<file path="config.mk">
export PLATFORM = asap7
export DESIGN_NAME = move_scheduler
export DESIGN_NICKNAME = d
export VERILOG_FILES = /design/src/rtl/move_scheduler.sv
export SDC_FILE = /design/constraint.sdc
export NUM_CORES = 1
export LEC_CHECK = 0
export ABC_AREA = 1
export ABC_CLOCK_PERIOD_IN_PS = 341
export BUFFER_PORTS_ARGS = -buffer_cell BUFx2_ASAP7_75t_R
export CAP_MARGIN = 25
export CORE_AREA = 1 1 10.9 12.1
export CORNER = TC
export DETAILED_ROUTE_END_ITERATION = 8
export DIE_AREA = 0 0 11.9 13.1
export GPL_TIMING_DRIVEN = 0
export SETUP_SLACK_MARGIN = 20.0
export SLEW_MARGIN = 15
export SYNTH_ARGS = -nofsm -noshare
export SYNTH_HDL_FRONTEND = slang
export SYNTH_SLANG_ARGS = --single-unit
</file>
<file path="constraint.sdc">
# times in ps, capacitances in fF
create_clock -name clk -period 341 [get_ports clk]
set_input_delay 85.25 -clock clk [delete_from_list [all_inputs] [get_ports clk]]
set_output_delay 85.25 -clock clk [all_outputs]
set_load 5 [all_outputs]
</file>
<file path="src/rtl/move_scheduler.sv">
// -----------------------------------------------------------------------------
// move_scheduler
//
// Bridges the SPI receiver, the debounced gravity clock and game_executioner.
// Incoming SPI move bytes are queued in a small FIFO. The gravity-tick level
// becomes a single coalesced pending request. One operation at a time is
// handed to the executioner through a start pulse / ready handshake. The SPI
// receiver is cleared after every capture, whether the byte was queued or
// dropped.
//
// Ports
//   clk                 system clock (HSOSC domain)
//   reset_n             asynchronous active-low reset
//   spi_data_valid      level from spi, stays high until cleared
//   spi_data[7:0]       [1:0] move, [4:2] piece select, [5] move valid,
//                       [7:6] unused
//   spi_clear           one-cycle pulse back to spi.clear
//   gravity_tick        debounced game-clock level; each rising edge is one
//                       gravity request
//   exec_ready          executioner idle
//   exec_move_start     one-cycle move start pulse
//   exec_move           move command, held until the next move issue
//   exec_move_valid     held with exec_move
//   exec_piece_sel      held with exec_move
//   exec_gravity_start  one-cycle gravity step pulse
//   fifo_count          current FIFO occupancy
//   dropped_count       saturating count of bytes lost to a full FIFO
//
// All outputs come straight from flops.
// -----------------------------------------------------------------------------
module move_scheduler #(
    parameter int FIFO_DEPTH        = 4,
    parameter int GRAVITY_MAX_DEFER = 3
) (
    input  logic                              clk,
    input  logic                              reset_n,
    input  logic                              spi_data_valid,
    input  logic [7:0]                        spi_data,
    output logic                              spi_clear,
    input  logic                              gravity_tick,
    input  logic                              exec_ready,
    output logic                              exec_move_start,
    output logic [1:0]                        exec_move,
    output logic                              exec_move_valid,
    output logic [2:0]                        exec_piece_sel,
    output logic                              exec_gravity_start,
    output logic [$clog2(FIFO_DEPTH+1)-1:0]   fifo_count,
    output logic [7:0]                        dropped_count
);

    localparam int AW = (FIFO_DEPTH < 2) ? 1 : $clog2(FIFO_DEPTH);
    localparam int CW = $clog2(FIFO_DEPTH + 1);
    // Defer counter must be able to hold GRAVITY_MAX_DEFER itself.
    localparam int DW = (GRAVITY_MAX_DEFER < 1) ? 1 : $clog2(GRAVITY_MAX_DEFER + 1);

    typedef enum logic [1:0] {
        ST_IDLE  = 2'd0,
        ST_GUARD = 2'd1,
        ST_BUSY  = 2'd2
    } state_t;

    // Edge detection history
    logic          spi_prev_r;
    logic          grav_prev_r;
    logic          spi_edge_s;
    logic          grav_edge_s;

    // FIFO storage and bookkeeping
    logic [5:0]    mem_r [FIFO_DEPTH];
    logic [AW-1:0] wr_ptr_r;
    logic [AW-1:0] rd_ptr_r;
    logic [CW-1:0] count_r;
    logic          fifo_full_s;
    logic          fifo_empty_s;
    logic          push_s;
    logic          drop_s;
    logic [5:0]    head_s;

    // Gravity request tracking
    logic          grav_pending_r;
    logic [DW-1:0] defer_cnt_r;
    logic          defer_at_max_s;

    // Arbitration / FSM
    state_t        state_r;
    state_t        state_nxt_s;
    logic          issue_move_s;
    logic          issue_grav_s;

    // Output registers
    logic          clear_r;
    logic          move_start_r;
    logic          grav_start_r;
    logic [1:0]    move_r;
    logic          move_valid_r;
    logic [2:0]    piece_sel_r;
    logic [7:0]    drop_cnt_r;

    // The two top SPI bits carry nothing for this block.
    logic          unused_s;
    assign unused_s = ^spi_data[7:6];

    // Edge detects and FIFO status decode.
    always_comb begin
        spi_edge_s     = spi_data_valid & ~spi_prev_r;
        grav_edge_s    = gravity_tick & ~grav_prev_r;
        fifo_full_s    = (count_r == CW'(FIFO_DEPTH));
        fifo_empty_s   = (count_r == {CW{1'b0}});
        // Fullness is judged before any pop of this cycle, so a push into a
        // full FIFO is dropped even if the head leaves at the same edge.
        push_s         = spi_edge_s & ~fifo_full_s;
        drop_s         = spi_edge_s & fifo_full_s;
        head_s         = mem_r[rd_ptr_r];
        defer_at_max_s = (defer_cnt_r >= DW'(GRAVITY_MAX_DEFER));
    end

    // Next-state and issue selection for the executioner handshake.
    always_comb begin
        state_nxt_s  = state_r;
        issue_move_s = 1'b0;
        issue_grav_s = 1'b0;
        case (state_r)
            ST_IDLE: begin
                if (exec_ready) begin
                    // Gravity goes first when nothing else is waiting or
                    // when it has already been passed over often enough.
                    if (grav_pending_r && (fifo_empty_s || defer_at_max_s)) begin
                        issue_grav_s = 1'b1;
                        state_nxt_s  = ST_GUARD;
                    end else if (!fifo_empty_s) begin
                        issue_move_s = 1'b1;
                        state_nxt_s  = ST_GUARD;
                    end else begin
                        state_nxt_s  = ST_IDLE;
                    end
                end else begin
                    state_nxt_s = ST_IDLE;
                end
            end
            ST_GUARD: begin
                // exec_ready may still show the pre-start value here.
                state_nxt_s = ST_BUSY;
            end
            ST_BUSY: begin
                if (exec_ready) begin
                    state_nxt_s = ST_IDLE;
                end else begin
                    state_nxt_s = ST_BUSY;
                end
            end
            default: begin
                state_nxt_s = ST_IDLE;
            end
        endcase
    end

    // FSM state register.
    always_ff @(posedge clk or negedge reset_n) begin
        if (!reset_n) begin
            state_r <= ST_IDLE;
        end else begin
            state_r <= state_nxt_s;
        end
    end

    // Input history for edge detection.
    always_ff @(posedge clk or negedge reset_n) begin
        if (!reset_n) begin
            spi_prev_r  <= 1'b0;
            grav_prev_r <= 1'b0;
        end else begin
            spi_prev_r  <= spi_data_valid;
            grav_prev_r <= gravity_tick;
        end
    end

    // FIFO storage, pointers and occupancy.
    always_ff @(posedge clk or negedge reset_n) begin
        if (!reset_n) begin
            for (int i = 0; i < FIFO_DEPTH; i++) begin
                mem_r[i] <= 6'd0;
            end
            wr_ptr_r <= {AW{1'b0}};
            rd_ptr_r <= {AW{1'b0}};
            count_r  <= {CW{1'b0}};
        end else begin
            if (push_s) begin
                mem_r[wr_ptr_r] <= spi_data[5:0];
                // Depth is a power of two, so pointers wrap on overflow.
                wr_ptr_r        <= wr_ptr_r + AW'(1);
            end
            if (issue_move_s) begin
                rd_ptr_r <= rd_ptr_r + AW'(1);
            end
            case ({push_s, issue_move_s})
                2'b10:   count_r <= count_r + CW'(1);
                2'b01:   count_r <= count_r - CW'(1);
                default: count_r <= count_r;
            endcase
        end
    end

    // Pending gravity request and the count of moves that jumped ahead of it.
    always_ff @(posedge clk or negedge reset_n) begin
        if (!reset_n) begin
            grav_pending_r <= 1'b0;
            defer_cnt_r    <= {DW{1'b0}};
        end else begin
            // An edge landing on the issuing cycle re-arms the request.
            grav_pending_r <= grav_edge_s | (grav_pending_r & ~issue_grav_s);
            if (issue_grav_s) begin
                defer_cnt_r <= {DW{1'b0}};
            end else if (issue_move_s && grav_pending_r) begin
                defer_cnt_r <= defer_cnt_r + DW'(1);
            end else begin
                defer_cnt_r <= defer_cnt_r;
            end
        end
    end

    // Registered handshake pulses and held move fields.
    always_ff @(posedge clk or negedge reset_n) begin
        if (!reset_n) begin
            clear_r      <= 1'b0;
            move_start_r <= 1'b0;
            grav_start_r <= 1'b0;
            move_r       <= 2'd0;
            move_valid_r <= 1'b0;
            piece_sel_r  <= 3'd0;
        end else begin
            clear_r      <= spi_edge_s;
            move_start_r <= issue_move_s;
            grav_start_r <= issue_grav_s;
            if (issue_move_s) begin
                move_r       <= head_s[1:0];
                piece_sel_r  <= head_s[4:2];
                move_valid_r <= head_s[5];
            end
        end
    end

    // Saturating count of bytes lost to a full FIFO.
    always_ff @(posedge clk or negedge reset_n) begin
        if (!reset_n) begin
            drop_cnt_r <= 8'd0;
        end else if (drop_s && (drop_cnt_r != 8'hFF)) begin
            drop_cnt_r <= drop_cnt_r + 8'd1;
        end else begin
            drop_cnt_r <= drop_cnt_r;
        end
    end

    assign spi_clear          = clear_r;
    assign exec_move_start    = move_start_r;
    assign exec_gravity_start = grav_start_r;
    assign exec_move          = move_r;
    assign exec_move_valid    = move_valid_r;
    assign exec_piece_sel     = piece_sel_r;
    assign fifo_count         = count_r;
    assign dropped_count      = drop_cnt_r;

endmodule

</file>
==> results.yml, run 1 <==
worst_setup_path:
  cpMostUsedCell: "NAND2x1"
  worst-setup-path-type: "reg -> reg"
  crit_path_end_kind: "register"
  crit_chain: "NAND2x2 -> OAI21x1 -> NOR2x2 -> NAND2x1 -> BUFx3 -> NAND2x1 -> OA21x2"
  slowest_stage: "DFFASRHQNx1"
  worstPathRequired_ps: 384
  crit_fanout: 10
  cpPeakStageDelay_ps: 89
  cp.arrival_ps: 349
  start_kind: "register"
clocking:
  cts_sinks: 55
  clock_path_buffers: 2
  cts_made_buffers: 5
  clk_latency_ps: 59
  post-cts-setup-buffer-count: 0
  holdBufCountCts: 0
  cts.clk_slew.worst_paths_ps: 28
  cts_root_buf: "BUFx4"
  cts_tree: "built"
  ctsResizeCount: 0
  cts-htree-levels: 2
place:
  dp_slack_ps: 39.33
  hpwl_um: 494.1
  gp_congestion: 0.5162
  io_buffers: 30
min_path:
  hold_class: "in -> reg"
timing:
  min_period_ps: 305.7
  fin_worst_skew_ps: 3.680
  rsz0062_at_grt: "no"
  setup_slack_ps: 35.25
  final-setup-viol-count: 0
  clock.fmax_mhz: 3271
  hold_viol_final: 0
  setup_tns_ps: 0
  slew_viol_final: 0
  relSlewSlack: 0.2503
  tightest_slew_ps: 239.9
  finalCritPeriodShare: 0.8966
  whs_ps: 24.55
logic_synthesis:
  ys_seq_area_frac: 0.4965
  synth_seq_cells: 55
  synthCells: 281
  synth.distinct_cells: 26
  synth.avg_cell_area_um2: 0.1494
  yosysWarnings: 1
  syn_area_um2: 41.99
global_route:
  grt_pass1_wl_um: 1153
  use_m2: 0.1424
  grt_pass1_vias: 2426
  use_m3: 0.1116
  grt_usage: 0.05823
  grt_max_degree: 56
  use_m4: 0.01678
  gr-max-usage-layer: "M2"
  globalRoute.totalOverflow: 0
drt:
  wl_m3_um: 318
  post-route-drc-count: 0
  m4_length_um: 44
  wl_m2_um: 305
  drt_first_pass_iters: 2
  post_drt_wl_per_cell_um: 1.506
  vias: 2539
  first_iter_violations: 47
  routed_via_density: 5.605
  antenna_left: 0
  wl_um: 682
final_layout:
  insertedDiodeCount: 0
  nFillCells: 566
  drive_above_1_share: 0.2627
  fin_nets: 385
  post-route-util: 0.4685
  syn2layout_area_growth_pct: 18.44
  most-common-layout-cells: "DFFASRHQNx1, TIEHIx1, NAND2x1"
floorplanning:
  die_area_um2: 155.9
  dieWidth_um: 11.90
  core_area_um2: 106.1
  io_pins: 33
  rows: 40
  start_util: 0.3956
  die_h_um: 13.10
power:
  powerDensity_mw_per_mm2: 18720
  max-vdd-ir-drop_mv: 5.952
  power.leakage_nw: 31.87
job:
  cap_violations: 0
status:
  run_status: "complete, no violations"
==> critical path: cells and delay by family (launching register included) <==
family | cells | cell delay [ps]
DFF | 1 | 89
and+or+nand+nor | 4 | 100
buffers and inverters | 1 | 34
AOI/OAI and AO/OA | 2 | 63
==> cell usage after synthesis <==
cell type     n  area [um2]
AND2x2        4      0.3499
AND2x4        1      0.1458
AND3x1        1     0.08748
AO21x1       25       2.187
AO22x1        1      0.1312
AOI21x1       3      0.3499
AOI22x1       1      0.1458
BUFx2         4      0.2916
BUFx3         3      0.2624
BUFx6f        5      0.7290
DFFASRHQNx1  55       20.85
INVx1        38       1.662
INVx2         1     0.05832
NAND2x1      39       3.412
NAND2x2       1      0.1458
NAND3x1       5      0.8019
NOR2x1       28       2.449
NOR2x2        1      0.1458
NOR3x1        3      0.4811
OA21x2       27       2.756
OA31x2        1      0.2187
OAI21x1      18       2.100
OR3x1         3      0.2624
TIEHIx1       1     0.04374
XNOR2x2       1      0.1604
XOR2x2       11       1.764
==> per-stage QoR <==
| stage | total power, mW | std cells | area [um2] |
|---|---|---|---|
| floorplan | 0.7671 | 335 | 44.35 |
| global placement | 0.8341 | 445 | 48.87 |
| detailed placement | 0.8383 | 445 | 48.87 |
| CTS | 0.9387 | 453 | 49.73 |
| global route | 0.9696 | 453 | 49.73 |
| finish | 0.9310 | 453 | 49.73 |
==> flip-flops by register name (all words and copies together), names as in the netlist, 2 cells and up <==
name	count
defer_cnt_r	2
dropped_count	8
exec_move	2
exec_piece_sel	3
fifo_count	3
mem_r	24
rd_ptr_r	2
state_r	2
wr_ptr_r	2
==> area by class of cell <==
class                      instances  area, um2  share of cell area
inverter                          39      1.720             0.03459
multi-input combinational        174      18.09              0.3638
tap                               80      2.333             0.04691
sequential                        55      20.85              0.4192
timing repair buffer              30      2.187             0.04398
clock buffer                       8     0.8602             0.01730
tie                               55      2.406             0.04837
buffer                            12      1.283             0.02580
==> kinds of logic (layout without fill, tap and decap cells) <==
| logic type | Yosys count | count (layout) | synth area share |
|---|---|---|---|
| other | 1 | 55 | 0.001042 |
| buffers and inverters | 51 | 89 | 0.07153 |
| AOI/OAI and AO/OA | 76 | 76 | 0.1878 |
| and+or+nand+nor | 86 | 86 | 0.1972 |
| DFF | 55 | 55 | 0.4965 |
| xor gates and xnor gates | 12 | 12 | 0.04583 |
==> per-layer routing <==
metal  up-vias  part of all wire
M1        1008                 -
M2        1435              0.45
M3          81              0.47
M4          15             0.065
M5           0             0.019
M6           0                 0
M7           -                 0
==> where the power goes <==
| group | leakage (nW) | internal (mW) | switching (mW) | total (mW) |
|---|---|---|---|---|
| Sequential | 9.89 | 0.298 | 0.0644 | 0.363 |
| Clock | 1.04 | 0.0448 | 0.0571 | 0.102 |
| Combinational | 20.9 | 0.219 | 0.247 | 0.466 |
==> final timing paths <==
path | cells past startpoint | to | startpoint | slack (ps)
setup / recovery | 7 | mem_r[16]$_DFFE_PN0P_ | fifo_count[0]$_DFFE_PN0P_ | 35
hold / removal | 1 | grav_prev_r$_DFF_PN0_ | gravity_tick | 25
setup reg to reg | 7 | mem_r[16]$_DFFE_PN0P_ | fifo_count[0]$_DFFE_PN0P_ | 35
hold reg to reg | 1 | exec_piece_sel[0]$_DFFE_PN0P_ | exec_piece_sel[0]$_DFFE_PN0P_ | 57
max in group asynchronous | 1 | grav_pending_r$_DFF_PN0_ | reset_n | 225
min in group asynchronous | 1 | dropped_count[3]$_DFFE_PN0P_ | reset_n | 73
(Power assumes the default switching activity.)
==> inputs of run 2 (changes only) <==
- CORE_AREA: 1 1 10.9 12.1 -> 1 1 11.4 11.6
- DIE_AREA: 0 0 11.9 13.1 -> 0 0 12.4 12.6
==> results.yml, run 2 (synthesis gave the netlist of run 1 again) <==
global_route:
  grt_pass1_wl_um: 1149
  globalRoute.totalOverflow: 0
  grt_max_degree: 56
  grt_pass1_vias: 2471
  grt_usage: 0.05627
worst_setup_path:
  cp.arrival_ps: 356
  start_kind: "register"
  crit_path_end_kind: "register"
  worst-setup-path-type: "reg -> reg"
  cp-endpoint: "mem_r[19]$_DFFE_PN0P_"
  worst-r2r-setup-slack_ps: 29
  crit_fanout: 10
  regToRegEndpoint: "mem_r[19]$_DFFE_PN0P_"
  crit_start: "fifo_count[0]$_DFFE_PN0P_"
  r2r.worst_path.cells: 6
  r2r_start: "fifo_count[0]$_DFFE_PN0P_"
  worstPathRequired_ps: 385
clocking:
  clk_latency_ps: 59
  cts_root_buf: "BUFx2"
  ctsResizeCount: 0
  cts.clk_slew.worst_paths_ps: 46
  cts_sinks: 55
  clock_path_buffers: 2
  cts-htree-levels: 2
  post-cts-setup-buffer-count: 0
  holdBufCountCts: 0
  cts_made_buffers: 5
  cts_tree: "built"
final_layout:
  largest_register: "mem_r"
  multiInputGateArea_um2: 18.09
  fin_nets: 385
  stdcell_count: 449
  insertedDiodeCount: 0
  seqCellArea_um2: 20.85
  drive_above_1_share: 0.2627
  final_area_um2: 49.73
  nFillCells: 598
  post-route-util: 0.4675
  largest_register_ffs: 24
  syn2layout_area_growth_pct: 18.44
  most-common-layout-cells: "DFFASRHQNx1, TIEHIx1, NAND2x1, BUFx2, INVx1"
floorplanning:
  rows: 38
  die_h_um: 12.60
  dieWidth_um: 12.40
  core_area_um2: 106.4
  start_util: 0.3947
  io_pins: 33
  die_area_um2: 156.2
place:
  placed_cell_area_um2: 48.76
  hpwl_um: 489.7
  io_buffers: 30
  gp_congestion: 0.4976
  dp_cells: 441
timing:
  finalCritPeriodShare: 0.9136
  clock.fmax_mhz: 3210
  min_period_ps: 311.5
  final-setup-viol-count: 0
  relSlewSlack: 0.2414
  fin_worst_skew_ps: 6.015
  hold_viol_final: 0
  tightest_slew_ps: 242.8
  rsz0062_at_grt: "no"
  setup_tns_ps: 0
  slew_viol_final: 0
min_path:
  hold_class: "in -> reg"
  worstHoldStart: "gravity_tick"
drt:
  wl_m2_um: 288
  m4_length_um: 47
  routed_via_density: 5.626
  drt_first_pass_iters: 2
  wl_m3_um: 311
  first_iter_violations: 39
  highest_layer: "M5"
  wl_um: 666
  antenna_left: 0
  post-route-drc-count: 0
  post_drt_wl_per_cell_um: 1.483
  vias: 2526
power:
  max-vdd-ir-drop_mv: 5.734
  power.leakage_nw: 32.09
  powerDensity_mw_per_mm2: 18840
status:
  run_status: "complete, no violations"
job:
  cap_violations: 0
-- run 2: layer usage --
layer  up-vias  global-route usage
M7           -                   0
M6           0                   0
M5           0             0.01629
M4          21             0.01917
M3          79              0.1078
M2        1418              0.1340
M1        1008                   -
-- run 2: area by class of cell --
cell class | instances | area share
clock buffer | 8 | 0.01964
sequential | 55 | 0.4192
multi-input combinational | 174 | 0.3638
buffer | 12 | 0.02580
tie | 55 | 0.04837
inverter | 39 | 0.03459
tap | 76 | 0.04456
timing repair buffer | 30 | 0.04398
-- run 2: worst min path at each step --
stage	slack [ps]	endpoint	depth (start not counted)
2_1_floorplan	55	exec_piece_sel[0]$_DFFE_PN0P_	1
4_1_cts	16	grav_prev_r$_DFF_PN0_	1
3_3_place_gp	57	exec_piece_sel[0]$_DFFE_PN0P_	1
3_5_place_dp	58	exec_piece_sel[0]$_DFFE_PN0P_	1
6_report	19	grav_prev_r$_DFF_PN0_	1
5_1_grt	12	grav_prev_r$_DFF_PN0_	1
-- run 2: through the flow --
stage,hold slack (ps),setup WS (ps),power (mW)
2_1_floorplan,54.77,62.85,0.7671
3_3_place_gp,57.24,42.48,0.8340
3_5_place_dp,58.01,40.37,0.8378
4_1_cts,16.07,31.34,0.9454
5_1_grt,12.32,21.29,0.9760
6_report,18.75,29.45,0.9369
-- run 2: worst max-delay path, stage by stage, from the launching register on --
cell and delay (ps):
DFFASRHQNx1 94, NAND2x2 39, OAI21x1 40, OR3x1 53
BUFx6f 29, NAND2x1 13, OA21x2 23
-- run 2: power breakdown --
group          internal [mW]  total [mW]  switching [mW]
registers              0.297       0.362          0.0652
clock network         0.0518       0.110          0.0584
logic                  0.219       0.464           0.245
total                  0.568       0.937           0.369
==> inputs of run 3 (changes only) <==
- CTS_BUF_LIST: not set -> BUFx8_ASAP7_75t_R
==> results.yml, run 3 (synthesis gave the netlist of run 1 again) <==
place:
  gp_congestion: 0.4976
  io_buffers: 30
  hpwl_um: 489.7
timing:
  clock.fmax_mhz: 3271
  relSlewSlack: 0.2323
  fin_worst_skew_ps: 2.293
  rsz0062_at_grt: "no"
  min_period_ps: 305.8
  finalCritPeriodShare: 0.8966
  setup_tns_ps: 0
  slew_viol_final: 0
  final-setup-viol-count: 0
  tightest_slew_ps: 245.7
  hold_viol_final: 0
global_route:
  grt_pass1_vias: 2473
  grt_usage: 0.05667
  globalRoute.totalOverflow: 0
  grt_max_degree: 56
  grt_pass1_wl_um: 1152
floorplanning:
  die_h_um: 12.60
  start_util: 0.3947
  rows: 38
  io_pins: 33
  core_area_um2: 106.4
  die_area_um2: 156.2
  dieWidth_um: 12.40
clocking:
  clk_latency_ps: 50
  cts.clk_slew.worst_paths_ps: 19
  clock_path_buffers: 2
  cts_made_buffers: 5
  cts_root_buf: "BUFx8"
  post-cts-setup-buffer-count: 0
  cts-htree-levels: 2
  ctsResizeCount: 0
  holdBufCountCts: 0
  cts_sinks: 55
  cts_tree: "built"
final_layout:
  nFillCells: 601
  post-route-util: 0.4682
  largest_register: "mem_r"
  most-common-layout-cells: "DFFASRHQNx1, TIEHIx1, NAND2x1"
  fin_nets: 385
  drive_above_1_share: 0.2627
  syn2layout_area_growth_pct: 18.61
  seqCellArea_um2: 20.85
  largest_register_ffs: 24
  multiInputGateArea_um2: 18.09
  insertedDiodeCount: 0
worst_setup_path:
  crit_fanout: 10
  worst-setup-path-type: "reg -> reg"
  crit_chain: "NAND2x2 -> OAI21x1 -> OR3x1 -> BUFx6f -> NAND2x1 -> OA21x2"
  worstPathRequired_ps: 374
  slowest_stage: "DFFASRHQNx1"
  start_kind: "register"
  cp.arrival_ps: 339
  cpPeakStageDelay_ps: 86
  crit_path_end_kind: "register"
power:
  max-vdd-ir-drop_mv: 6.224
  powerDensity_mw_per_mm2: 18920
  power.leakage_nw: 32.18
drt:
  wl_um: 668
  antenna_left: 0
  routed_via_density: 5.599
  first_iter_violations: 39
  drt_first_pass_iters: 2
  post_drt_wl_per_cell_um: 1.488
  vias: 2514
  post-route-drc-count: 0
job:
  cap_violations: 0
status:
  run_status: "complete, no violations"
min_path:
  hold_class: "in -> reg"
run 3: report_power, final:
group | internal [mW] | leakage (nW) | switching, mW
Combinational | 0.219 | 20.9 | 0.245
Sequential | 0.300 | 9.89 | 0.0653
Clock | 0.0525 | 1.35 | 0.0605
run 3: path summary, 6_finish.rpt:
check | startpoint | to | slack (ps) | depth (start not counted)
max in group asynchronous | reset_n | dropped_count[7]$_DFFE_PN0P_ | 208 | 1
min in group asynchronous | reset_n | mem_r[10]$_DFFE_PN0P_ | 82 | 1
max reg2reg | fifo_count[0]$_DFFE_PN0P_ | mem_r[19]$_DFFE_PN0P_ | 35 | 6
max | fifo_count[0]$_DFFE_PN0P_ | mem_r[19]$_DFFE_PN0P_ | 35 | 6
min reg2reg | exec_piece_sel[0]$_DFFE_PN0P_ | exec_piece_sel[0]$_DFFE_PN0P_ | 57 | 1
min | gravity_tick | grav_prev_r$_DFF_PN0_ | 36 | 1
run 3: metal layers:
metal | GRT usage | vias to the layer above | routed length, um
M7 | 0 | - | 0
M6 | 0 | 0 | 0
M5 | 0.01862 | 0 | 19
M4 | 0.01917 | 21 | 44
M3 | 0.1077 | 80 | 312
M2 | 0.1342 | 1405 | 291
M1 | - | 1008 | -
run 3: worst max-delay path, delay by kind of cell, from the launching register on:
family | cells | cell delay (ps)
AOI/OAI and AO/OA | 2 | 63
buffers and inverters | 1 | 29
DFF | 1 | 86
and+or+nand+nor | 3 | 105
run 3: cell type report:
| class | instances | share of cell area |
|---|---|---|
| plain buffers | 12 | 0.02576 |
| tie cells | 55 | 0.04830 |
| inverters | 39 | 0.03454 |
| clock buffers | 5 | 0.01756 |
| well taps | 76 | 0.04450 |
| flip-flops and latches | 55 | 0.4186 |
| clock inverters | 3 | 0.003513 |
| repair buffers | 30 | 0.04391 |
| multi-input cells | 174 | 0.3633 |
run 3: through the flow:
| step | setup WS [ps] | area (um2) | cells | total power, mW | hold slack (ps) |
|---|---|---|---|---|---|
| after floorplan | 62.85 | 44.35 | 335 | 0.7671 | 54.77 |
| after global placement | 42.48 | 48.76 | 441 | 0.8340 | 57.24 |
| after detailed placement | 40.37 | 48.76 | 441 | 0.8378 | 58.01 |
| after CTS | 36.64 | 49.81 | 449 | 0.9506 | 35.44 |
| after global routing | 26.09 | 49.81 | 449 | 0.9812 | 33.83 |
| final | 35.25 | 49.81 | 449 | 0.9423 | 36.08 |
